The PDK used here is ASAP7 with modified .lib files: the timing, capacitance and power values were changed, while the .lef, .gds and wire RC files are unchanged. All results below are for the modified .lib, and differ from what the original PDK gives.

### src/rtl/riscv_id_pkg.sv
// ============================================================================
// riscv_id_pkg : shared RV32/RV64 base-ISA opcodes, class codes, imm fields
// Revision     : 1.0
// ============================================================================
`default_nettype none

package riscv_id_pkg;

    localparam logic [6:0] c_opc_lui    = 7'b0110111;
    localparam logic [6:0] c_opc_auipc  = 7'b0010111;
    localparam logic [6:0] c_opc_jal    = 7'b1101111;
    localparam logic [6:0] c_opc_jalr   = 7'b1100111;
    localparam logic [6:0] c_opc_branch = 7'b1100011;
    localparam logic [6:0] c_opc_load   = 7'b0000011;
    localparam logic [6:0] c_opc_store  = 7'b0100011;
    localparam logic [6:0] c_opc_op_imm = 7'b0010011;
    localparam logic [6:0] c_opc_op     = 7'b0110011;
    localparam logic [6:0] c_opc_system = 7'b1110011;

    typedef enum logic [3:0] {
        CLS_NONE    = 4'd0,
        CLS_LUI     = 4'd1,
        CLS_AUIPC   = 4'd2,
        CLS_JAL     = 4'd3,
        CLS_JALR    = 4'd4,
        CLS_BRANCH  = 4'd5,
        CLS_LOAD    = 4'd6,
        CLS_STORE   = 4'd7,
        CLS_OP_IMM  = 4'd8,
        CLS_OP      = 4'd9,
        CLS_SYSTEM  = 4'd10,
        CLS_ILLEGAL = 4'd11
    } op_class_t;

    // Raw immediate fields; the caller sign-extends them to its datapath width.
    function automatic logic [11:0] fld_i(input logic [31:7] ins);
        return ins[31:20];
    endfunction

    function automatic logic [11:0] fld_s(input logic [31:7] ins);
        return {ins[31:25], ins[11:7]};
    endfunction

    function automatic logic [12:0] fld_b(input logic [31:7] ins);
        return {ins[31], ins[7], ins[30:25], ins[11:8], 1'b0};
    endfunction

    function automatic logic [31:0] fld_u(input logic [31:7] ins);
        return {ins[31:12], 12'b0};
    endfunction

    function automatic logic [20:0] fld_j(input logic [31:7] ins);
        return {ins[31], ins[19:12], ins[20], ins[30:21], 1'b0};
    endfunction

endpackage

`default_nettype wire

### src/rtl/riscv_imm_gen.sv
// ============================================================================
// riscv_imm_gen : I/S/B/U/J immediates, sign-extended from bit 31 to XLEN
// Revision      : 1.0
// ============================================================================
`default_nettype none

module riscv_imm_gen
    import riscv_id_pkg::*;
#(
    parameter int XLEN = 32
) (
    input  logic [31:7]     instr,
    output logic [XLEN-1:0] imm_i,
    output logic [XLEN-1:0] imm_s,
    output logic [XLEN-1:0] imm_b,
    output logic [XLEN-1:0] imm_u,
    output logic [XLEN-1:0] imm_j
);

    assign imm_i = XLEN'($signed(fld_i(instr)));
    assign imm_s = XLEN'($signed(fld_s(instr)));
    assign imm_b = XLEN'($signed(fld_b(instr)));
    assign imm_u = XLEN'($signed(fld_u(instr)));
    assign imm_j = XLEN'($signed(fld_j(instr)));

endmodule

`default_nettype wire

### src/rtl/riscv_id_pipe.sv
// ============================================================================
// riscv_id_pipe : registered RISC-V decode/operand-select stage with handshake
// Build option  : RISCV_ID_SKID_EN adds a skid entry and a registered in_ready
// Revision      : 1.0
// ============================================================================
`default_nettype none

module riscv_id_pipe
    import riscv_id_pkg::*;
#(
    parameter int XLEN = 32,
    parameter int REGN = 32,
    parameter int REGA = $clog2(REGN)
) (
    input  logic            clk,
    input  logic            rst_n,
    input  logic            in_valid,
    output logic            in_ready,
    input  logic [31:0]     instruction,
    input  logic [XLEN-1:0] pc,
    output logic [REGA-1:0] rs1_addr,
    output logic [REGA-1:0] rs2_addr,
    input  logic [XLEN-1:0] rs1_data,
    input  logic [XLEN-1:0] rs2_data,
    input  logic            flush,
    output logic            out_valid,
    input  logic            out_ready,
    output logic [REGA-1:0] rd,
    output logic [XLEN-1:0] a,
    output logic [XLEN-1:0] b,
    output logic [XLEN-1:0] c,
    output logic [XLEN-1:0] imm,
    output logic [2:0]      funct3,
    output logic            alt,
    output logic [3:0]      op_class,
    output logic            exception
);

    typedef struct packed {
        logic [REGA-1:0] rd;
        logic [XLEN-1:0] a;
        logic [XLEN-1:0] b;
        logic [XLEN-1:0] c;
        logic [XLEN-1:0] imm;
        logic [2:0]      funct3;
        logic            alt;
        op_class_t       op_class;
        logic            exception;
    } bundle_t;

    logic [XLEN-1:0] w_imm_i, w_imm_s, w_imm_b, w_imm_u, w_imm_j;
    bundle_t         w_dec;
    logic            w_use_rd, w_use_rs1, w_use_rs2;
    logic            w_bad_opc, w_bad_len, w_bad_reg, w_bad_shift, w_shift;
    logic            w_accept;

    bundle_t         r_out;
    logic            r_valid;

    riscv_imm_gen #(.XLEN(XLEN)) u_imm_gen (
        .instr (instruction[31:7]),
        .imm_i (w_imm_i),
        .imm_s (w_imm_s),
        .imm_b (w_imm_b),
        .imm_u (w_imm_u),
        .imm_j (w_imm_j)
    );

    assign rs1_addr = instruction[15 +: REGA];
    assign rs2_addr = instruction[20 +: REGA];

    assign w_shift   = (instruction[13:12] == 2'b01);
    assign w_bad_len = (instruction[1:0] != 2'b11);
    // Indices are compared at 6 bits so REGN=32 does not wrap to zero.
    assign w_bad_reg = (w_use_rd  && ({1'b0, instruction[11:7]}  >= 6'(REGN)))
                    || (w_use_rs1 && ({1'b0, instruction[19:15]} >= 6'(REGN)))
                    || (w_use_rs2 && ({1'b0, instruction[24:20]} >= 6'(REGN)));
    assign w_bad_shift = (XLEN == 32) && (instruction[6:0] == c_opc_op_imm)
                      && w_shift && instruction[25];

    always_comb begin
        w_dec          = '0;
        w_dec.funct3   = instruction[14:12];
        w_dec.op_class = CLS_ILLEGAL;
        w_use_rd       = 1'b0;
        w_use_rs1      = 1'b0;
        w_use_rs2      = 1'b0;
        w_bad_opc      = 1'b0;
        case (instruction[6:0])
            c_opc_lui: begin
                w_dec.op_class = CLS_LUI;
                w_dec.a = w_imm_u;  w_dec.imm = w_imm_u;
                w_use_rd = 1'b1;
            end
            c_opc_auipc: begin
                w_dec.op_class = CLS_AUIPC;
                w_dec.a = pc;  w_dec.b = w_imm_u;  w_dec.imm = w_imm_u;
                w_use_rd = 1'b1;
            end
            c_opc_jal: begin
                w_dec.op_class = CLS_JAL;
                w_dec.a = pc;  w_dec.b = XLEN'(3'd4);  w_dec.imm = w_imm_j;
                w_use_rd = 1'b1;
            end
            c_opc_jalr: begin
                w_dec.op_class = CLS_JALR;
                w_dec.a = pc;  w_dec.b = XLEN'(3'd4);  w_dec.imm = w_imm_i;
                w_use_rd = 1'b1;  w_use_rs1 = 1'b1;
            end
            c_opc_op: begin
                w_dec.op_class = CLS_OP;
                w_dec.a = rs1_data;  w_dec.b = rs2_data;
                w_dec.alt = instruction[30];
                w_use_rd = 1'b1;  w_use_rs1 = 1'b1;  w_use_rs2 = 1'b1;
            end
            c_opc_op_imm: begin
                w_dec.op_class = CLS_OP_IMM;
                w_dec.a = rs1_data;  w_dec.b = w_imm_i;  w_dec.imm = w_imm_i;
                w_dec.alt = w_shift && instruction[30];
                w_use_rd = 1'b1;  w_use_rs1 = 1'b1;
            end
            c_opc_load: begin
                w_dec.op_class = CLS_LOAD;
                w_dec.a = rs1_data;  w_dec.b = w_imm_i;  w_dec.imm = w_imm_i;
                w_use_rd = 1'b1;  w_use_rs1 = 1'b1;
            end
            c_opc_store: begin
                w_dec.op_class = CLS_STORE;
                w_dec.a = rs1_data;  w_dec.b = w_imm_s;  w_dec.c = rs2_data;
                w_dec.imm = w_imm_s;
                w_use_rs1 = 1'b1;  w_use_rs2 = 1'b1;
            end
            c_opc_branch: begin
                w_dec.op_class = CLS_BRANCH;
                w_dec.a = rs1_data;  w_dec.b = rs2_data;  w_dec.c = rs2_data;
                w_dec.imm = w_imm_b;
                w_use_rs1 = 1'b1;  w_use_rs2 = 1'b1;
            end
            c_opc_system: begin
                w_dec.op_class = CLS_SYSTEM;
            end
            default: begin
                w_bad_opc = 1'b1;
            end
        endcase
        if (w_use_rd) begin
            w_dec.rd = instruction[7 +: REGA];
        end
        if (w_bad_opc || w_bad_len) begin
            w_dec.op_class = CLS_ILLEGAL;
        end
        // Trapping bundles still flow downstream, but carry no operands.
        if (w_bad_opc || w_bad_len || w_bad_reg || w_bad_shift
            || (instruction[6:0] == c_opc_system)) begin
            w_dec.exception = 1'b1;
            w_dec.a   = '0;
            w_dec.b   = '0;
            w_dec.c   = '0;
            w_dec.imm = '0;
            w_dec.rd  = '0;
        end
    end

    assign w_accept = in_valid && in_ready;

`ifdef RISCV_ID_SKID_EN
    bundle_t r_skid;
    logic    r_skid_valid;

    // in_ready depends only on state, so out_ready never reaches it.
    assign in_ready = rst_n && !flush && !r_skid_valid;

    always_ff @(posedge clk or negedge rst_n) begin
        if (!rst_n) begin
            r_valid      <= 1'b0;
            r_out        <= '0;
            r_skid_valid <= 1'b0;
            r_skid       <= '0;
        end else if (flush) begin
            r_valid      <= 1'b0;
            r_out        <= '0;
            r_skid_valid <= 1'b0;
            r_skid       <= '0;
        end else if (!r_valid || out_ready) begin
            if (r_skid_valid) begin
                r_out        <= r_skid;
                r_valid      <= 1'b1;
                r_skid_valid <= 1'b0;
            end else begin
                r_valid <= w_accept;
                if (w_accept) begin
                    r_out <= w_dec;
                end
            end
        end else if (w_accept) begin
            r_skid       <= w_dec;
            r_skid_valid <= 1'b1;
        end
    end
`else
    assign in_ready = rst_n && !flush && (!r_valid || out_ready);

    always_ff @(posedge clk or negedge rst_n) begin
        if (!rst_n) begin
            r_valid <= 1'b0;
            r_out   <= '0;
        end else if (flush) begin
            r_valid <= 1'b0;
            r_out   <= '0;
        end else if (!r_valid || out_ready) begin
            r_valid <= w_accept;
            if (w_accept) begin
                r_out <= w_dec;
            end
        end
    end
`endif

    assign out_valid = r_valid;
    assign rd        = r_out.rd;
    assign a         = r_out.a;
    assign b         = r_out.b;
    assign c         = r_out.c;
    assign imm       = r_out.imm;
    assign funct3    = r_out.funct3;
    assign alt       = r_out.alt;
    assign op_class  = r_out.op_class;
    assign exception = r_out.exception;

endmodule

`default_nettype wire

### config.mk
export PLATFORM = asap7
export DESIGN_NAME = riscv_id_pipe
export DESIGN_NICKNAME = d
export VERILOG_FILES = /design/src/rtl/riscv_id_pkg.sv /design/src/rtl/riscv_imm_gen.sv /design/src/rtl/riscv_id_pipe.sv
export SDC_FILE = /design/constraint.sdc
export NUM_CORES = 1
export LEC_CHECK = 0
export BUFFER_PORTS_ARGS = -buffer_cell BUFx2_ASAP7_75t_R
export CAP_MARGIN = 5
export CORE_MARGIN = 1.5
export CORE_UTILIZATION = 33
export CORNER = TC
export CTS_CLUSTER_SIZE = 16
export DETAILED_ROUTE_END_ITERATION = 10
export PLACE_DENSITY = 0.55
export SETUP_SLACK_MARGIN = 50.0
export SYNTH_ARGS = -nofsm -noshare
export SYNTH_HDL_FRONTEND = slang
export SYNTH_HIERARCHICAL = 1
export SYNTH_MINIMUM_KEEP_SIZE = 0
export SYNTH_SLANG_ARGS = --single-unit
export TC_NLDM_LIB_FILES = /design/modified/asap7sc7p5t_AO_RVT_TT_nldm_211120.lib /design/modified/asap7sc7p5t_INVBUF_RVT_TT_nldm_220122.lib /design/modified/asap7sc7p5t_OA_RVT_TT_nldm_211120.lib /design/modified/asap7sc7p5t_SIMPLE_RVT_TT_nldm_211120.lib /design/modified/asap7sc7p5t_SEQ_RVT_TT_nldm_220123.lib
### constraint.sdc
# times in ps, capacitances in fF
create_clock -name clk -period 380 [get_ports clk]
set_input_delay 19 -clock clk [delete_from_list [all_inputs] [get_ports clk]]
set_output_delay 19 -clock clk [all_outputs]
set_load 3 [all_outputs]
### asap7_excerpts/config.mk
# From asap7/config.mk (excerpt)
# The design's config.mk overrides what is set with ?=.
export DONT_USE_CELLS          = *x1p*_ASAP7* *xp*_ASAP7*
export DONT_USE_CELLS          += SDF* ICG*
export PLACE_DENSITY ?= 0.60
export MIN_ROUTING_LAYER       ?= M2
export MIN_CLK_ROUTING_LAYER   ?= M4
export MAX_ROUTING_LAYER       ?= M7
### asap7_excerpts/tech.lef
# From asap7/lef/asap7_tech_1x_201209.lef (excerpt)
LAYER M1
  TYPE ROUTING ;
  DIRECTION VERTICAL ;
  PITCH 0.036 ;
  WIDTH 0.018 ;
END M1
LAYER M2
  TYPE ROUTING ;
  DIRECTION HORIZONTAL ;
  WIDTH 0.018 ;
  PITCH 0.045 0.036 ;
END M2
LAYER M3
  TYPE ROUTING ;
  DIRECTION VERTICAL ;
  PITCH 0.036 ;
  WIDTH 0.018 ;
END M3
LAYER M4
  TYPE ROUTING ;
  DIRECTION HORIZONTAL ;
  PITCH 0.048 ;
  WIDTH 0.024 ;
END M4
LAYER M5
  TYPE ROUTING ;
  DIRECTION VERTICAL ;
  PITCH 0.048 ;
  WIDTH 0.024 ;
END M5
LAYER M6
  TYPE ROUTING ;
  DIRECTION HORIZONTAL ;
  PITCH 0.064 ;
  WIDTH 0.032 ;
END M6
LAYER M7
  TYPE ROUTING ;
  DIRECTION VERTICAL ;
  PITCH 0.064 ;
  WIDTH 0.032 ;
  TYPE ROUTING ;
  DIRECTION VERTICAL ;
END M7
# From asap7/lef/asap7sc7p5t_28_R_1x_220121a.lef (excerpt)
SITE asap7sc7p5t
  CLASS CORE ;
  SIZE 0.054 BY 0.270 ;
END asap7sc7p5t
### asap7_excerpts/setRC.tcl
# From asap7/setRC.tcl (excerpt)
# kohm/um and fF/um, for estimates until the routed wires are extracted.
set_layer_rc -layer M2 -resistance 4.62311E-02 -capacitance 1.84542E-01
set_layer_rc -layer M3 -resistance 3.63251E-02 -capacitance 1.53955E-01
set_layer_rc -layer M4 -resistance 2.03083E-02 -capacitance 1.89434E-01
set_layer_rc -layer M5 -resistance 1.93005E-02 -capacitance 1.71593E-01
set_layer_rc -layer M6 -resistance 1.18619E-02 -capacitance 1.76146E-01
set_layer_rc -layer M7 -resistance 1.25311E-02 -capacitance 1.47030E-01
set_wire_rc -signal -resistance 3.23151E-02 -capacitance 1.73323E-01
set_wire_rc -clock -resistance 5.13971E-02 -capacitance 1.44549E-01
### asap7_excerpts/modified/cells.lib
/* Modified .lib (not the original ASAP7 values) */
/* Excerpt of the modified library that the flow read. Cells: for some kinds of gate, the type with
   the most total area after synthesis of the first run. Some cells of the worst setup path after
   layout of the first run are included. Some of that path's arcs have their delay table, with only
   the index points near the path's slews and loads. Where several tables fit an arc's edges, the
   slowest sets its delay; tables that set no delay on this path are left out. The other tables are
   samples, cut to their first index points. All files have the units and conditions of the first.
   Other cells, attributes and tables are omitted. */
/* /design/modified/asap7sc7p5t_AO_RVT_TT_nldm_211120.lib (modified) */
library (asap7sc7p5t_AO_RVT_TT_nldm_211120) {
  delay_model : table_lookup;
  capacitive_load_unit (1,ff);
  leakage_power_unit : "1pW";
  time_unit : "1ps";
  voltage_unit : "1V";
  nom_voltage : 0.7;
  lu_table_template (delay_template_7x7_x1) {
    variable_1 : input_net_transition;
    variable_2 : total_output_net_capacitance;
  }
  power_lut_template (power_template_7x7_x1) {
    variable_1 : input_transition_time;
    variable_2 : total_output_net_capacitance;
  }
  cell (AO32x1_ASAP7_75t_R) {
    area : 0.11664;
    leakage_power () {
      value : 139.169;
    }
    pin (Y) {
      direction : output;
      function : "(A1 * A2 * A3) + (B1 * B2)";
      timing () {
        related_pin : "B1";
        timing_sense : positive_unate;
        timing_type : combinational;
        when : "(A1 * A2 * !A3 * B2)";
        cell_fall (delay_template_7x7_x1) {
          index_1 ("40, 80, 160");
          index_2 ("0.72, 1.44");
          values ( \
            "63.5535, 69.134", \
            "79.8085, 85.67", \
            "102.413, 108.711" \
          );
        }
      }
      internal_power () {
        related_pin : "B2";
        when : "(!A1 * !A2 * !A3 * B1)";
        rise_power (power_template_7x7_x1) {
          index_1 ("5, 10");
          index_2 ("0.72, 1.44");
          values ( \
            "0.0585578, 0.0606816", \
            "0.0571191, 0.0592184" \
          );
        }
      }
    }
    pin (A1) {
      direction : input;
      capacitance : 0.472255;
    }
    pin (A2) {
      direction : input;
      capacitance : 0.39186;
    }
    pin (A3) {
      direction : input;
      capacitance : 0.437407;
    }
    pin (B1) {
      direction : input;
      capacitance : 0.416468;
    }
    pin (B2) {
      direction : input;
      capacitance : 0.377065;
    }
  }
}
/* /design/modified/asap7sc7p5t_INVBUF_RVT_TT_nldm_220122.lib (modified) */
library (asap7sc7p5t_INVBUF_RVT_TT_nldm_211120) {
  lu_table_template (delay_template_7x7_x1) {
    variable_1 : input_net_transition;
    variable_2 : total_output_net_capacitance;
  }
  power_lut_template (power_template_7x7_x1) {
    variable_1 : input_transition_time;
    variable_2 : total_output_net_capacitance;
  }
  cell (BUFx12f_ASAP7_75t_R) {
    area : 0.26244;
    pin (Y) {
      direction : output;
      function : "A";
      timing () {
        related_pin : "A";
        timing_sense : positive_unate;
        timing_type : combinational;
        cell_fall (delay_template_7x7_x1) {
          index_1 ("40, 80");
          index_2 ("23.04, 46.08");
          values ( \
            "39.5132, 47.7037", \
            "49.431, 57.8492" \
          );
        }
      }
    }
    pin (A) {
      direction : input;
      capacitance : 2.08516;
    }
  }
  cell (BUFx2_ASAP7_75t_R) {
    area : 0.0729;
    leakage_power () {
      value : 124.148;
    }
    pin (Y) {
      direction : output;
      function : "A";
      internal_power () {
        related_pin : "A";
        rise_power (power_template_7x7_x1) {
          index_1 ("5, 10");
          index_2 ("1.44, 2.88");
          values ( \
            "0.104276, 0.109262", \
            "0.102089, 0.106661" \
          );
        }
      }
    }
    pin (A) {
      direction : input;
      capacitance : 0.475508;
    }
  }
  cell (INVx1_ASAP7_75t_R) {
    area : 0.04374;
    leakage_power () {
      value : 63.4369;
    }
    pin (Y) {
      direction : output;
      function : "!A";
      timing () {
        related_pin : "A";
        timing_sense : negative_unate;
        timing_type : combinational;
        cell_rise (delay_template_7x7_x1) {
          index_1 ("5, 10, 20");
          index_2 ("0.72, 1.44");
          values ( \
            "12.5019, 17.8127", \
            "15.7458, 21.0248", \
            "20.9837, 27.6362" \
          );
        }
      }
    }
    pin (A) {
      direction : input;
      capacitance : 0.545537;
    }
  }
}
/* /design/modified/asap7sc7p5t_OA_RVT_TT_nldm_211120.lib (modified) */
library (asap7sc7p5t_OA_RVT_TT_nldm_211120) {
  lu_table_template (delay_template_7x7_x1) {
    variable_1 : input_net_transition;
    variable_2 : total_output_net_capacitance;
  }
  cell (OA211x2_ASAP7_75t_R) {
    area : 0.11664;
    pin (Y) {
      direction : output;
      function : "(A1 * B * C) + (A2 * B * C)";
      timing () {
        related_pin : "C";
        timing_sense : positive_unate;
        timing_type : combinational;
        when : "(A1 * A2 * B)";
        cell_fall (delay_template_7x7_x1) {
          index_1 ("5, 10, 20");
          index_2 ("5.76, 11.52, 23.04");
          values ( \
            "53.2176, 65.1729, 87.0481", \
            "55.0665, 67.0258, 88.9282", \
            "58.8989, 70.9746, 92.8771" \
          );
        }
      }
    }
    pin (A1) {
      direction : input;
      capacitance : 0.483211;
    }
    pin (A2) {
      direction : input;
      capacitance : 0.511739;
    }
    pin (B) {
      direction : input;
      capacitance : 0.389874;
    }
    pin (C) {
      direction : input;
      capacitance : 0.400409;
    }
  }
  cell (OA21x2_ASAP7_75t_R) {
    area : 0.10206;
    leakage_power () {
      value : 145.814;
    }
    pin (Y) {
      direction : output;
      function : "(A1 * B) + (A2 * B)";
    }
    pin (A1) {
      direction : input;
      capacitance : 0.549137;
    }
    pin (A2) {
      direction : input;
      capacitance : 0.579042;
    }
    pin (B) {
      direction : input;
      capacitance : 0.566927;
    }
  }
}
/* /design/modified/asap7sc7p5t_SIMPLE_RVT_TT_nldm_211120.lib (modified) */
library (asap7sc7p5t_SIMPLE_RVT_TT_nldm_211120) {
  lu_table_template (delay_template_7x7_x1) {
    variable_1 : input_net_transition;
    variable_2 : total_output_net_capacitance;
  }
  cell (AND2x2_ASAP7_75t_R) {
    area : 0.08748;
    leakage_power () {
      value : 125.82;
    }
    pin (Y) {
      direction : output;
      function : "(A * B)";
    }
    pin (A) {
      direction : input;
      capacitance : 0.454326;
    }
    pin (B) {
      direction : input;
      capacitance : 0.494743;
    }
  }
  cell (AND2x4_ASAP7_75t_R) {
    area : 0.1458;
    pin (Y) {
      direction : output;
      function : "(A * B)";
      timing () {
        related_pin : "A";
        timing_sense : positive_unate;
        timing_type : combinational;
        cell_fall (delay_template_7x7_x1) {
          index_1 ("20, 40");
          index_2 ("2.88, 5.76");
          values ( \
            "43.5589, 49.0246", \
            "55.3443, 60.8059" \
          );
        }
      }
    }
    pin (A) {
      direction : input;
      capacitance : 0.961451;
    }
    pin (B) {
      direction : input;
      capacitance : 0.927232;
    }
  }
  cell (NAND2x1_ASAP7_75t_R) {
    area : 0.08748;
    leakage_power () {
      value : 86.6737;
    }
    pin (Y) {
      direction : output;
      function : "(!A) + (!B)";
      timing () {
        related_pin : "A";
        timing_sense : negative_unate;
        timing_type : combinational;
        cell_rise (delay_template_7x7_x1) {
          index_1 ("5, 10");
          index_2 ("0.72, 1.44");
          values ( \
            "19.8203, 25.4819", \
            "23.0967, 28.9441" \
          );
        }
      }
    }
    pin (A) {
      direction : input;
      capacitance : 0.693128;
    }
    pin (B) {
      direction : input;
      capacitance : 0.693232;
    }
  }
  cell (NOR2x1_ASAP7_75t_R) {
    area : 0.08748;
    leakage_power () {
      value : 123.915;
    }
    pin (Y) {
      direction : output;
      function : "(!A * !B)";
      timing () {
        related_pin : "A";
        timing_sense : negative_unate;
        timing_type : combinational;
        cell_rise (delay_template_7x7_x1) {
          index_1 ("5, 10, 20");
          index_2 ("0.72, 1.44");
          values ( \
            "15.3836, 20.0341", \
            "17.8759, 22.563", \
            "21.8329, 27.0485" \
          );
        }
      }
    }
    pin (A) {
      direction : input;
      capacitance : 0.75102;
    }
    pin (B) {
      direction : input;
      capacitance : 0.762885;
    }
  }
  cell (OR3x1_ASAP7_75t_R) {
    area : 0.08748;
    leakage_power () {
      value : 165.961;
    }
    pin (Y) {
      direction : output;
      function : "(A) + (B) + (C)";
      timing () {
        related_pin : "A";
        timing_sense : positive_unate;
        timing_type : combinational;
        cell_rise (delay_template_7x7_x1) {
          index_1 ("5, 10");
          index_2 ("0.72, 1.44");
          values ( \
            "14.9013, 18.3288", \
            "16.778, 20.1991" \
          );
        }
      }
    }
    pin (A) {
      direction : input;
      capacitance : 0.467292;
    }
    pin (B) {
      direction : input;
      capacitance : 0.436919;
    }
    pin (C) {
      direction : input;
      capacitance : 0.437145;
    }
  }
  cell (TIEHIx1_ASAP7_75t_R) {
    area : 0.04374;
    leakage_power () {
      value : 0.780381;
    }
    pin (H) {
      direction : output;
      function : "1";
    }
  }
  cell (XOR2x2_ASAP7_75t_R) {
    area : 0.16038;
    leakage_power () {
      value : 387.658;
    }
    pin (Y) {
      direction : output;
      function : "(A * !B) + (!A * B)";
      timing () {
        related_pin : "A";
        timing_sense : positive_unate;
        timing_type : combinational;
        when : "!B";
        cell_rise (delay_template_7x7_x1) {
          index_1 ("5, 10");
          index_2 ("1.44, 2.88");
          values ( \
            "36.0598, 42.1754", \
            "37.9482, 44.0596" \
          );
        }
      }
    }
    pin (A) {
      direction : input;
      capacitance : 0.699836;
    }
    pin (B) {
      direction : input;
      capacitance : 0.738744;
    }
  }
}
/* /design/modified/asap7sc7p5t_SEQ_RVT_TT_nldm_220123.lib (modified) */
library (asap7sc7p5t_SEQ_RVT_TT_nldm_220123) {
  lu_table_template (delay_template_7x7) {
    variable_1 : input_net_transition;
    variable_2 : total_output_net_capacitance;
  }
  power_lut_template (passive_power_template_7x1) {
    variable_1 : input_transition_time;
  }
  cell (DFFASRHQNx1_ASAP7_75t_R) {
    area : 0.37908;
    leakage_power () {
      value : 302.983;
    }
    pin (QN) {
      direction : output;
      function : "IQN";
      timing () {
        related_pin : "CLK";
        timing_sense : non_unate;
        timing_type : rising_edge;
        cell_fall (delay_template_7x7) {
          index_1 ("10, 20, 40");
          index_2 ("0.72, 1.44");
          values ( \
            "105.894, 117.321", \
            "112.475, 123.905", \
            "123.565, 135.009" \
          );
        }
      }
    }
    pin (CLK) {
      direction : input;
      capacitance : 0.3194;
      internal_power () {
        when : "(!D * !RESETN * !SETN * !QN)";
        rise_power (passive_power_template_7x1) {
          index_1 ("5, 10, 20");
          values ( \
            "0.178899, 0.176952, 0.173683" \
          );
        }
      }
    }
    pin (D) {
      direction : input;
      capacitance : 0.387559;
    }
    pin (RESETN) {
      direction : input;
      capacitance : 0.510455;
    }
    pin (SETN) {
      direction : input;
      capacitance : 0.74482;
    }
    ff (IQN,IQNN) {
      clear : "!SETN";
      clocked_on : "CLK";
      next_state : "!D";
      preset : "!RESETN";
    }
  }
}
# results with the modified .lib
Word-level counts from Yosys, hierarchy flattened
Index checks and enable logic that the tools add are counted.
W data, S select, Z words.
{"block": "totals", "wordCells": 64, "reg_bits": 143, "input_bits": 133}
{"block": "classes", "reduce_logical": 25, "n_eq_ne": 12, "n_mux": 17}
{"cell": "$mux W142", "n": 3}
{"cell": "$pmux W32 S5", "n": 2}
{"cell": "$mux W133", "n": 1}
{"cell": "$pmux W32 S3", "n": 1}
{"cell": "$pmux W4 S10", "n": 1}
{"cell": "$mux W32", "n": 1}
{"cell": "$eq A7 B7 Y1 const B", "n": 4}
{"cell": "$eq A7 B6 Y1 const B", "n": 3}
{"cell": "$eq A7 B5 Y1 const B", "n": 2}
{"cell": "$reduce_or A10 Y1", "n": 1}
{"cell": "$reduce_or A2 Y1", "n": 5}
{"cell": "$eq A7 B2 Y1 const B", "n": 1}
{"cell": "$reduce_or A7 Y1", "n": 1}
{"cell": "$logic_and A1 B1 Y1", "n": 6}
{"cell": "$reduce_or A3 Y1", "n": 2}
{"cell": "$mux W1", "n": 5}
{"cell": "$mux W5", "n": 1}
{"cell": "$reduce_or A5 Y1", "n": 1}
{"cell": "$logic_or A1 B1 Y1", "n": 4}
{"cell": "$mux W4", "n": 1}
{"cell": "$reduce_bool A2 Y1", "n": 2}
{"cell": "$eq A2 B1 Y1 const B", "n": 1}
{"cell": "$logic_not A1 Y1", "n": 2}
{"cell": "$ne A2 B2 Y1 const B", "n": 1}
{"cell": "2 further kinds", "n": 2}

Depth between registers and ports, before layout
Gate-level depths: netlist of the first run.
{"block": "depth", "word_depth": 10, "mapped_depth": 10, "ltp_nobuf": 6}

Hierarchy
Netlist of the first run, hierarchy kept.
{"module": "riscv_id_pipe", "seq_area_each_um2": 54.208, "area_each_um2": 126.132, "cells_per_inst": 916, "n_inst": 1}
{"module": "riscv_imm_gen", "seq_area_each_um2": 0.000, "area_each_um2": 11.708, "cells_per_inst": 161, "n_inst": 1}

Least setup slack after synthesis of the first run
OpenSTA, ideal clock, no wires.
{"block": "synth_timing", "path_type": "register to register", "from": "register r_valid, in the netlist out_valid", "to": "register r_out (netlist bit b[10])", "period_less_slack_ps": 448.4, "slack_ps": -68.4, "arrival_time_ps": 395.9, "n_path_buf": 3, "t_required_ps": 327.5, "path_stages_with_launch": 8, "cell_sequence": "DFFASRHQNx1 > OA211x2 > BUFx2 > NAND2x1 > AND2x2 > BUFx2 > BUFx2 > AO22x1"}
{"block": "synth_between", "elab_chain_cells": 6, "elab_cells_between_ends": 7, "cone_classes": "7 x reduce/logical"}
{"item": "from (decl)", "line_no": "riscv_id_pipe.sv:58", "text": "logic r_valid;"}
{"item": "from (signal assigned)", "line_no": "riscv_id_pipe.sv:211", "text": "r_valid <= w_accept;"}
{"item": "$logic_not A1 Y1", "line_no": "riscv_id_pipe.sv:201", "text": "assign in_ready = rst_n && !flush && (!r_valid || out_ready);"}
{"item": "$logic_or A1 B1 Y1", "line_no": "riscv_id_pipe.sv:201"}
{"item": "$logic_and A1 B1 Y1", "line_no": "riscv_id_pipe.sv:201"}
{"item": "via in_ready", "line_no": "riscv_id_pipe.sv:18", "text": "output logic in_ready,"}
{"item": "$logic_and A1 B1 Y1", "line_no": "riscv_id_pipe.sv:164", "text": "assign w_accept = in_valid && in_ready;"}
{"item": "$reduce_bool A2 Y1 (no source line)"}
{"item": "$reduce_and A2 Y1 (no source line)"}
{"item": "to (signal assigned)", "line_no": "riscv_id_pipe.sv:213", "text": "r_out <= w_dec;"}
{"item": "to (decl)", "line_no": "riscv_id_pipe.sv:57", "text": "bundle_t r_out;"}
The timed path passes the listed nets, and every way through them passes these cells.
A chain may end at the register's enable or synchronous reset.

Worst setup path in the final report of the first run
{"block": "layout_timing", "from": "register r_valid, in the netlist out_valid", "to": "register r_out (netlist bit imm[5])"}
{"block": "layout_between", "elab_chain_cells": 6, "elab_cells_between_ends": 7, "cone_classes": "7 x reduce/logical"}
{"item": "$logic_not A1 Y1 *", "line_no": "riscv_id_pipe.sv:201, riscv_id_pipe.sv:210"}
{"item": "$logic_or A1 B1 Y1 *", "line_no": "riscv_id_pipe.sv:201, riscv_id_pipe.sv:210"}
{"item": "$logic_and A1 B1 Y1", "line_no": "riscv_id_pipe.sv:201"}
{"item": "$logic_and A1 B1 Y1", "line_no": "riscv_id_pipe.sv:164"}
{"item": "$reduce_bool A2 Y1 (no source line)"}
{"item": "$reduce_and A2 Y1 (no source line) *"}
Mark *: on every way between the ends. The rest lies on a longest branch, timed or not.

The excerpt's cells in the synthesized netlist of the first run
{"cell": "DFFASRHQNx1", "n": 143, "total_area_um2": 54.208}
{"cell": "BUFx2", "n": 343, "total_area_um2": 25.005}
{"cell": "AO32x1", "n": 174, "total_area_um2": 20.295}
{"cell": "INVx1", "n": 148, "total_area_um2": 6.474}
{"cell": "AND2x2", "n": 14, "total_area_um2": 1.225}
{"cell": "OR3x1", "n": 6, "total_area_um2": 0.525}
{"cell": "OA21x2", "n": 5, "total_area_um2": 0.510}
{"cell": "NOR2x1", "n": 5, "total_area_um2": 0.437}
{"cell": "OA211x2", "n": 3, "total_area_um2": 0.350}
{"cell": "NAND2x1", "n": 2, "total_area_um2": 0.175}
{"cell": "XOR2x2", "n": 1, "total_area_um2": 0.160}
{"cell": "AND2x4", "n": 1, "total_area_um2": 0.146}
{"cell": "TIEHIx1", "n": 1, "total_area_um2": 0.044}
{"cell": "other types (20)", "n": 231, "total_area_um2": 28.285}
{"cell": "all cells", "n": 1077, "total_area_um2": 137.839}

Worst setup path after layout of the first run, arc by arc
With extracted wires. A load is pins plus wire; the timer also models wire resistance, so a delay can differ from the table's value at that load.
{"block": "layout_launch", "path_type": "register to register", "launch_clk_at_ps": 100.9}
{"cell": "DFFASRHQNx1", "pins": "CLK->QN", "edges": "rise->fall", "wire_delay_in_ps": 0.0, "input_slew_ps": 16.5, "output_load_fF": 1.21, "arc_delay_ps": 118.0}
{"cell": "OA211x2", "pins": "A1->Y", "edges": "fall->fall", "wire_delay_in_ps": 0.1, "input_slew_ps": 49.7, "output_load_fF": 3.41, "arc_delay_ps": 52.8}
{"cell": "AND2x4", "pins": "A->Y", "edges": "fall->fall", "wire_delay_in_ps": 0.6, "input_slew_ps": 25.4, "output_load_fF": 1.09, "arc_delay_ps": 43.3}
{"cell": "OA211x2", "pins": "C->Y", "edges": "fall->fall", "wire_delay_in_ps": 0.1, "input_slew_ps": 12.5, "output_load_fF": 7.32, "arc_delay_ps": 58.9}
{"cell": "BUFx12f", "pins": "A->Y", "edges": "fall->fall", "wire_delay_in_ps": 0.6, "input_slew_ps": 40.6, "output_load_fF": 25.70, "arc_delay_ps": 35.1}
{"cell": "AO32x1", "pins": "B1->Y", "edges": "fall->fall", "wire_delay_in_ps": 11.9, "input_slew_ps": 46.1, "output_load_fF": 0.61, "arc_delay_ps": 65.2}
{"block": "layout_path_end", "arrival_time_ps": 487.5, "t_required_ps": 464.7, "slack_ps": -22.8}

# results with the modified .lib
==> results of run 1 <==
worst paths after layout:
kind / endpoint / slack [ps] / depth (start not counted)
max: imm[5] / -23 / 5
min: imm[7] / 3 / 3
max reg2reg: imm[5] / -23 / 5
min reg2reg: op_class[2] / 114 / 2
max in group asynchronous: imm[22] / 303 / 6
min in group asynchronous: a[30] / 5 / 5
cells in the final DEF, fill, tap and decap left out, drive strengths merged:
cell / synthesis / layout
OR4: 3 / 3
AND5: 2 / 2
OAI21: 3 / 3
AND2: 15 / 15
AO221: 19 / 19
AO32: 175 / 175
TIEHI: 1 / 143
AO222: 54 / 54
AO21: 73 / 73
OA21: 5 / 5
AOI21: 1 / 1
OA211: 3 / 3
XOR2: 1 / 1
AND4: 3 / 3
INV: 151 / 157
NAND2: 2 / 2
DFFASRHQN: 143 / 143
AND3: 8 / 8
OR2: 1 / 1
AO22: 38 / 38
BUF: 363 / 688
NOR2: 6 / 6
TIELO: 1 / 14
OR3: 6 / 6
layout make-up:
class | count | area [µm²]
fillers | 2086 | 230
inverters | 151 | 6.72
well taps | 150 | 4.37
clock inverters | 6 | 0.452
tie cells | 157 | 6.87
flip-flops and latches | 143 | 54.2
multi-input cells | 418 | 50.9
repair buffers | 662 | 54.1
clock buffers | 26 | 5.22
what timing repair did:
item / 4_1_cts / 5_1_grt
hold endpoints to repair: 230 / 26
setup buffers: 5 / 0
pin swaps: 23 / 19
hold buffers: 241 / 34
cloned: 6 / 2
endpoints found under the setup margin: 143 / 143
stage by stage:
stage	area [µm²]	hold slack (ps)	utilization	TNS [ps]
floorplan	147	-22.5	-	-2133
global placement	153	48.0	0.370	-4916
detailed placement	153	48.2	0.370	-5027
CTS	179	0.0788	0.434	-818
global route	183	-0.654	0.442	-2803
finish	183	2.89	0.442	-1832
state kept, by name, summed over array words and instances (netlist names), 3 cells and up:
name,cells
funct3,3
b,32
rd,5
a,32
c,32
imm,32
op_class,4
layer usage:
layer	GRT usage	vias to the layer above	wire, µm
M1	-	4509	-
M2	0.245	7318	1890
M3	0.207	1152	2410
M4	0.0453	203	656
M5	0.0273	0	207
M6	0	0	0
M7	0	-	0
worst reg2reg max path: stages (launching register included):
cell and delay [ps]:
DFFASRHQNx1 118, OA211x2 53, AND2x4 44, OA211x2 59, BUFx12f 36, AO32x1 77
where the power goes:
part	internal, mW	total [mW]	switching, mW
logic	0.0577	0.154	0.0958
clock network	0.174	0.327	0.153
registers	0.164	0.165	0.000879
total	0.396	0.646	0.250
cell families (layout without fill, tap and decap cells):
kind of cell,count (synthesis),count (layout),synth area share
AOI/OAI and AO/OA,371,371,0.329
xor gates and xnor gates,1,1,0.00116
buffers and inverters,514,845,0.244
DFF,143,143,0.393
other,2,157,0.000635
and+or+nand+nor,46,46,0.0324
==> flow_metrics.env, run 1 <==
export IMPL_powerDensity_nw_per_um2=3530
export IMPL_critPathMaxStageDelay_ps=118
export IMPL_synth_area_um2=138
export IMPL_io_pins=287
export IMPL_hp_start="instruction[27]"
export IMPL_grt_pass1_vias=11297
export IMPL_num_vias=13182
export IMPL_vias_per_cell=7.70
export IMPL_initial_utilization=0.333
export IMPL_period_needed_ps=403
export IMPL_drive_gt1_frac=0.512
export IMPL_port_buffers=286
export IMPL_path_cells="OA211x2, AND2x4, OA211x2, BUFx12f, AO32x1"
export IMPL_dieArea_um2=549
export IMPL_drc_errors=0
export IMPL_crit_slowest_cell="DFFASRHQNx1"
export IMPL_totalPowerFinal_uw=646
export IMPL_synth_top_area_share=0.393
export IMPL_crit_family="compound AO/OA/AOI/OAI gates"
export IMPL_leakage_nw=167
export IMPL_required_ps=465
export IMPL_worst_pin_slew_ps=187
export IMPL_cap_violations=0
export IMPL_antenna_left=0
export IMPL_rsz0062_at_grt="yes"
export IMPL_cts_max_level=4
export IMPL_grt_ovfl_total=0
export IMPL_synth_cells_most_frequent="BUFx2, AO32x1, INVx1"
export IMPL_pre_cts_slack_ps=-65.1
export IMPL_grt_max_degree=103
export IMPL_crit_path_start_kind="register"
export IMPL_crit_path_end_kind="register"
export IMPL_die_w_um=23.4
export IMPL_n_antenna_cell=0
export IMPL_drt_iter0_markers=481
export IMPL_cp_buffers_inverters=1
export IMPL_synth_ff_type="DFFASRHQNx1"
export IMPL_path_max_fanout=39
export IMPL_violations="setup timing"
export IMPL_avgSynthCellArea_um2=0.128
export IMPL_fin_worst_skew_ps=8.44
export IMPL_dpl_hpwl_um=3520
export IMPL_clock_fmax_mhz=2480
export IMPL_setup_violations_final=132
export IMPL_synthArstFlopShare=1.00
export IMPL_clock_latency_ps=101
export IMPL_ys_ff_latch=143
export IMPL_grt_usage=0.107
export IMPL_synth_largest_area_cell="DFFASRHQNx1"
export IMPL_drv_slew=0
export IMPL_ys_top_cells_by_area="DFFASRHQNx1, BUFx2, AO32x1"
export IMPL_fin_nets=1683
export IMPL_firstDrtPassIters=4
export IMPL_worstSetupStartpoint="out_valid"
export IMPL_period_share=1.06
export IMPL_fin_cells=1713
export IMPL_die_h_um=23.4
export IMPL_cts_buffer_depth=2
export IMPL_core_um2=413
export IMPL_area_delta_synth_final_pct=32.7
export IMPL_hold_class="primary input to register"
export IMPL_num_rows=75
export IMPL_numCtsBuffers=17
export IMPL_synth_cells=1077
export IMPL_peakVddDrop_uv=1930
export IMPL_seq_area_frac_synth=0.393
export IMPL_clockRootBuffer="BUFx4"
export IMPL_grt_pass1_wl_um=7170
export IMPL_setup_worst_path_class="register to register"
export IMPL_crit_path_frequent_cell="OA211x2"
export IMPL_wirelength_um=5160
export IMPL_yosysMostFrequentCell="BUFx2"
export IMPL_placedCellCount=1393
export IMPL_slew_headroom=0.415
export IMPL_gp_congestion=0.563
export IMPL_hold_viol=0
export IMPL_clock_sinks=143
export IMPL_r2r_start="out_valid"
export IMPL_critPathArrivalTime_ps=487
export IMPL_cts_tree="done"
export IMPL_synth_warnings=33
export IMPL_status="finished, violations left"
export IMPL_layout_setup_ws_ps=-22.8
export IMPL_wl_per_cell_um=3.01
export IMPL_yosysUniqueCellTypes=33
export IMPL_clkTransAtPathRegs_ps=18
No activity file was read; power rests on OpenSTA's default activity.
==> run 2, diff against run 1 <==
CELL_PAD_IN_SITES_DETAIL_PLACEMENT = 1   (was not set)
CELL_PAD_IN_SITES_GLOBAL_PLACEMENT = 2   (was not set)
CORE_UTILIZATION = 30   (was 33)
PLACE_DENSITY = 0.75   (was 0.55)
SYNTH_HIERARCHICAL = not set   (was 1)
SYNTH_MINIMUM_KEEP_SIZE = not set   (was 0)
TNS_END_PERCENT = 20   (was not set)
# results with the modified .lib
==> flow_metrics.env, run 2 <==
export IMPL_grt_busiest_layer="M2"
export IMPL_holdWs_ps=4.82
export IMPL_synth_area_um2=112
export IMPL_fin_nets=1532
export IMPL_antenna_left=0
export IMPL_leakage_nw=139
export IMPL_core_um2=370
export IMPL_n_antenna_cell=0
export IMPL_initial_utilization=0.303
export IMPL_synth_warnings=1
export IMPL_clock_latency_ps=96
export IMPL_seq_area_frac_synth=0.484
export IMPL_clockRootBuffer="BUFx4"
export IMPL_port_buffers=286
export IMPL_path_cells="OR2x2, AND4x1, BUFx3, NOR2x2, BUFx6f, BUFx12f, AO22x1"
export IMPL_fin_util=0.444
export IMPL_area_delta_synth_final_pct=46.2
export IMPL_drive_gt1_frac=0.522
export IMPL_gp_congestion=0.565
export IMPL_use_m3=0.225
export IMPL_vias_per_cell=7.17
export IMPL_die_h_um=22.3
export IMPL_grt_pass1_vias=10367
export IMPL_synthArstFlopShare=1.00
export IMPL_wl_m2_um=1670
export IMPL_clock_sinks=143
export IMPL_cap_violations=0
export IMPL_pre_cts_slack_ps=-54.4
export IMPL_grt_pass1_wl_um=6620
export IMPL_mostFrequentLayoutCells="BUFx2, INVx1, DFFASRHQNx1, TIEHIx1, AO32x1"
export IMPL_numCtsBuffers=17
export IMPL_period_share=1.09
export IMPL_peakVddDrop_uv=1880
export IMPL_io_pins=287
export IMPL_synth_cells_most_frequent="INVx1, DFFASRHQNx1, BUFx2"
export IMPL_drc_errors=0
export IMPL_slew_headroom=0.417
export IMPL_crit_slowest_cell="DFFASRHQNx1"
export IMPL_finalInstanceArea_um2=164
export IMPL_setup_worst_path_class="register to register"
export IMPL_grt_ovfl_total=0
export IMPL_setup_violations_final=142
export IMPL_synth_cells=786
export IMPL_grt_max_degree=86
export IMPL_cts_max_level=4
export IMPL_ys_top_cells_by_area="DFFASRHQNx1, AO32x1, BUFx2"
export IMPL_avgSynthCellArea_um2=0.143
export IMPL_m2_usage=0.230
export IMPL_num_rows=71
export IMPL_clkTransAtPathRegs_ps=16
export IMPL_cts_buffer_depth=2
export IMPL_cts_tree="done"
export IMPL_violations="setup timing"
export IMPL_die_w_um=22.3
export IMPL_required_ps=438
export IMPL_yosysUniqueCellTypes=29
export IMPL_synth_top_area_share=0.484
export IMPL_period_needed_ps=413
export IMPL_critPathArrivalTime_ps=471
export IMPL_crit_path_end_kind="register"
export IMPL_grt_m4_usage=0.0386
export IMPL_synth_ff_type="DFFASRHQNx1"
export IMPL_path_max_fanout=22
export IMPL_yosysMostFrequentCell="INVx1"
export IMPL_route_m4_wl_um=424
export IMPL_powerDensity_nw_per_um2=3680
export IMPL_status="finished, violations left"
export IMPL_wirelength_um=4610
export IMPL_grt_usage=0.109
export IMPL_m3_length_um=2260
export IMPL_fin_worst_skew_ps=4.75
export IMPL_wl_per_cell_um=2.97
export IMPL_clock_fmax_mhz=2420
export IMPL_hold_class="primary input to register"
export IMPL_ys_ff_latch=143
export IMPL_rsz0062_at_grt="yes"
export IMPL_dpl_hpwl_um=3180
export IMPL_worst_pin_slew_ps=186
export IMPL_firstDrtPassIters=4
export IMPL_drt_iter0_markers=280
export IMPL_num_vias=11131
export IMPL_critPathMaxStageDelay_ps=117
export IMPL_hold_viol=0
export IMPL_final_common_cell="BUFx2"
export IMPL_layout_setup_ws_ps=-32.7
export IMPL_drv_slew=0
export IMPL_synth_largest_area_cell="DFFASRHQNx1"
export IMPL_crit_path_start_kind="register"
export IMPL_dieArea_um2=499
export IMPL_post_dp_cell_area_um2=139
run 2: path summary, 6_finish.rpt:
check                       endpoint       startpoint  cells past startpoint  slack (ps)
max in group asynchronous      a[15]            rst_n                      7         190
max reg2reg                    c[28]        out_valid                      7         -33
max                            c[28]        out_valid                      7         -33
min reg2reg                exception        exception                      2         132
min in group asynchronous       a[2]            rst_n                      6          16
min                            b[16]  instruction[16]                      3           5
run 2: power breakdown:
group	internal, mW	switching (mW)	total [mW]
registers	0.167	0.00110	0.168
logic	0.0528	0.0828	0.136
clock network	0.155	0.145	0.300
run 2: repair_timing:
action                                  4_1_cts  5_1_grt
endpoints found under the setup margin      144      144
setup buffers                                 6        0
pin swaps                                    46        2
cloned                                        5        0
hold buffers                                239        4
gates resized for setup                      31        3
endpoints found under the hold margin       205        4
run 2: final cells by class:
| class | count | area (µm²) |
|---|---|---|
| inverters | 150 | 6.59 |
| clock buffers | 27 | 4.80 |
| clock inverters | 4 | 0.306 |
| well taps | 142 | 4.14 |
| tie cells | 143 | 6.25 |
| fillers | 2497 | 206 |
| flip-flops and latches | 143 | 54.2 |
| repair buffers | 617 | 48.6 |
| multi-input cells | 327 | 39.1 |
run 2: logic make-up after synthesis:
group / after synthesis / synth area share
DFF: 143 / 0.484
buffers and inverters: 315 / 0.171
AOI/OAI and AO/OA: 250 / 0.281
other: 1 / 0.000390
xor gates and xnor gates: 2 / 0.00286
and+or+nand+nor: 75 / 0.0609
run 2: worst max-delay path, delay by kind of cell (launching register included):
family,cells,cell delay (ps)
flops,1,117
simple gates,3,118
buf+inv,3,92
compound gates,1,43
run 2: layer usage:
metal,share of wire,vias to the layer above
M1,-,3834
M2,0.36,6275
M3,0.49,805
M4,0.092,215
M5,0.057,2
M6,0,0
M7,0,-
run 2: per-stage QoR:
step	TNS, ps	power [mW]	std cells
finish	-3484	0.604	1553
global route	-4982	0.631	1553
CTS	-3103	0.606	1549
detailed placement	-6180	0.272	1268
global placement	-5560	0.272	1268
floorplan	-3975	0.221	928
==> run 3, diff against run 2 <==
RECOVER_POWER = 100   (was not set)
# results with the modified .lib
==> flow_metrics.env, run 3 (synthesized netlist as in run 2, its figures left out) <==
export IMPL_p_switching_uw=229
export IMPL_finalInstanceArea_um2=164
export IMPL_mostFrequentLayoutCells="BUFx2, INVx1, DFFASRHQNx1, TIEHIx1, AO32x1"
export IMPL_fin_nets=1532
export IMPL_gp_congestion=0.565
export IMPL_wirelength_um=4620
export IMPL_crit_path_start_kind="register"
export IMPL_status="finished, violations left"
export IMPL_die_h_um=22.3
export IMPL_drc_errors=0
export IMPL_cap_violations=0
export IMPL_clock_sinks=143
export IMPL_required_ps=438
export IMPL_setup_worst_path_class="register to register"
export IMPL_io_pins=287
export IMPL_setup_violations_final=142
export IMPL_clockRootBuffer="BUFx4"
export IMPL_num_rows=71
export IMPL_drv_slew=0
export IMPL_grt_pass1_wl_um=6620
export IMPL_powerDensity_nw_per_um2=3690
export IMPL_leakage_nw=139
export IMPL_critPathArrivalTime_ps=470
export IMPL_core_um2=370
export IMPL_r2r_start="out_valid"
export IMPL_hp_start="instruction[16]"
export IMPL_p_clk_frac=0.497
export IMPL_area_delta_synth_final_pct=46.1
export IMPL_grt_ovfl_total=0
export IMPL_whs_path_depth=3
export IMPL_antenna_left=0
export IMPL_post_dp_cell_area_um2=139
export IMPL_peakVddDrop_uv=1880
export IMPL_hold_viol=0
export IMPL_p_comb_frac=0.224
export IMPL_dpl_hpwl_um=3180
export IMPL_clock_fmax_mhz=2430
export IMPL_path_max_fanout=22
export IMPL_fin_cells=1553
export IMPL_reg2reg_to="c[28]"
export IMPL_pwr_share_seq=0.278
export IMPL_pre_cts_slack_ps=-54.4
export IMPL_worst_pin_slew_ps=303
export IMPL_hold_class="primary input to register"
export IMPL_cts_max_level=4
export IMPL_vias_per_cell=7.22
export IMPL_cts_tree="done"
export IMPL_n_antenna_cell=0
export IMPL_firstDrtPassIters=4
export IMPL_dieArea_um2=499
export IMPL_grt_usage=0.109
export IMPL_grt_pass1_vias=10367
export IMPL_period_share=1.09
export IMPL_grt_max_degree=86
export IMPL_tns_ps=-3475
export IMPL_swShare=0.380
export IMPL_clkTransAtPathRegs_ps=16
export IMPL_ff2ff_setup_slack_ps=-32
export IMPL_rr_worst_depth=7
export IMPL_num_vias=11206
export IMPL_rsz0062_at_grt="yes"
export IMPL_violations="setup timing"
export IMPL_port_buffers=286
export IMPL_clock_latency_ps=96
export IMPL_initial_utilization=0.303
export IMPL_drive_gt1_frac=0.522
export IMPL_crit_path_end_kind="register"
export IMPL_cts_buffer_depth=2
export IMPL_die_w_um=22.3
export IMPL_slew_headroom=0.0517
export IMPL_final_common_cell="BUFx2"
export IMPL_min_to="b[16]"
export IMPL_numCtsBuffers=17
export IMPL_period_needed_ps=412
export IMPL_drt_iter0_markers=255
export IMPL_p_int_uw=375
export IMPL_layout_setup_ws_ps=-32.3
export IMPL_wl_per_cell_um=2.98
export IMPL_fin_worst_skew_ps=4.71
export IMPL_placedCellCount=1268
## run 3: worst max path at each step
stage	from	slack [ps]	depth (start not counted)	end
after floorplan	out_valid	-46	8	rd[0]
after global placement	instruction[0]	-54	8	b[3]
after detailed placement	instruction[1]	-54	8	b[3]
after CTS	out_valid	-29	7	c[11]
after global routing	out_valid	-44	7	c[28]
final	out_valid	-32	7	c[28]
## run 3: cell type report
class                           count  area [µm²]
Clock buffer                       27        4.80
Sequential cell                   143        54.2
Multi-Input combinational cell    327        39.1
Tie cell                          143        6.25
Tap cell                          142        4.14
Inverter                          150        6.59
Clock inverter                      4       0.306
Fill cell                        2500         206
Timing Repair Buffer              617        48.4
## run 3: power groups by stage
stage               combinational, mW  clock (mW)  sequential, mW
finish                          0.136       0.301           0.168
global route                    0.143       0.319           0.168
CTS                             0.133       0.305           0.168
detailed placement             0.0997           0           0.172
global placement               0.0993           0           0.172
floorplan                      0.0483           0           0.172
## run 3: per-stage QoR
step | hold slack [ps] | total power, mW | utilization
floorplan | -22.5 | 0.221 | -
global placement | 6.50 | 0.272 | 0.376
detailed placement | 6.45 | 0.272 | 0.376
CTS | 0.196 | 0.606 | 0.443
global route | 0.0220 | 0.630 | 0.443
finish | 4.72 | 0.604 | 0.443
## run 3: worst max-delay path, cell delays in order (launching register included)
cell and delay, ps:
DFFASRHQNx1 117, OR2x2 41, AND4x1 42, BUFx3 33, NOR2x2 35, BUFx6f 33, BUFx12f 26, AO22x1 43
## run 3: layer usage
layer  vias to the layer above  global-route usage  wire length (µm)
M1                        3834                   -                 -
M2                        6310               0.230              1660
M3                         848               0.225              2270
M4                         212              0.0386               439
M5                           2              0.0392               261
M6                           0                   0                 0
M7                           -                   0                 0
## run 3: what timing repair did
action,CTS,global route
endpoints found under the setup margin,144,144
hold endpoints to repair,205,4
pin swaps,46,2
setup buffers,6,0
hold buffers,239,4
gates cloned,5,0
resized for setup,31,3
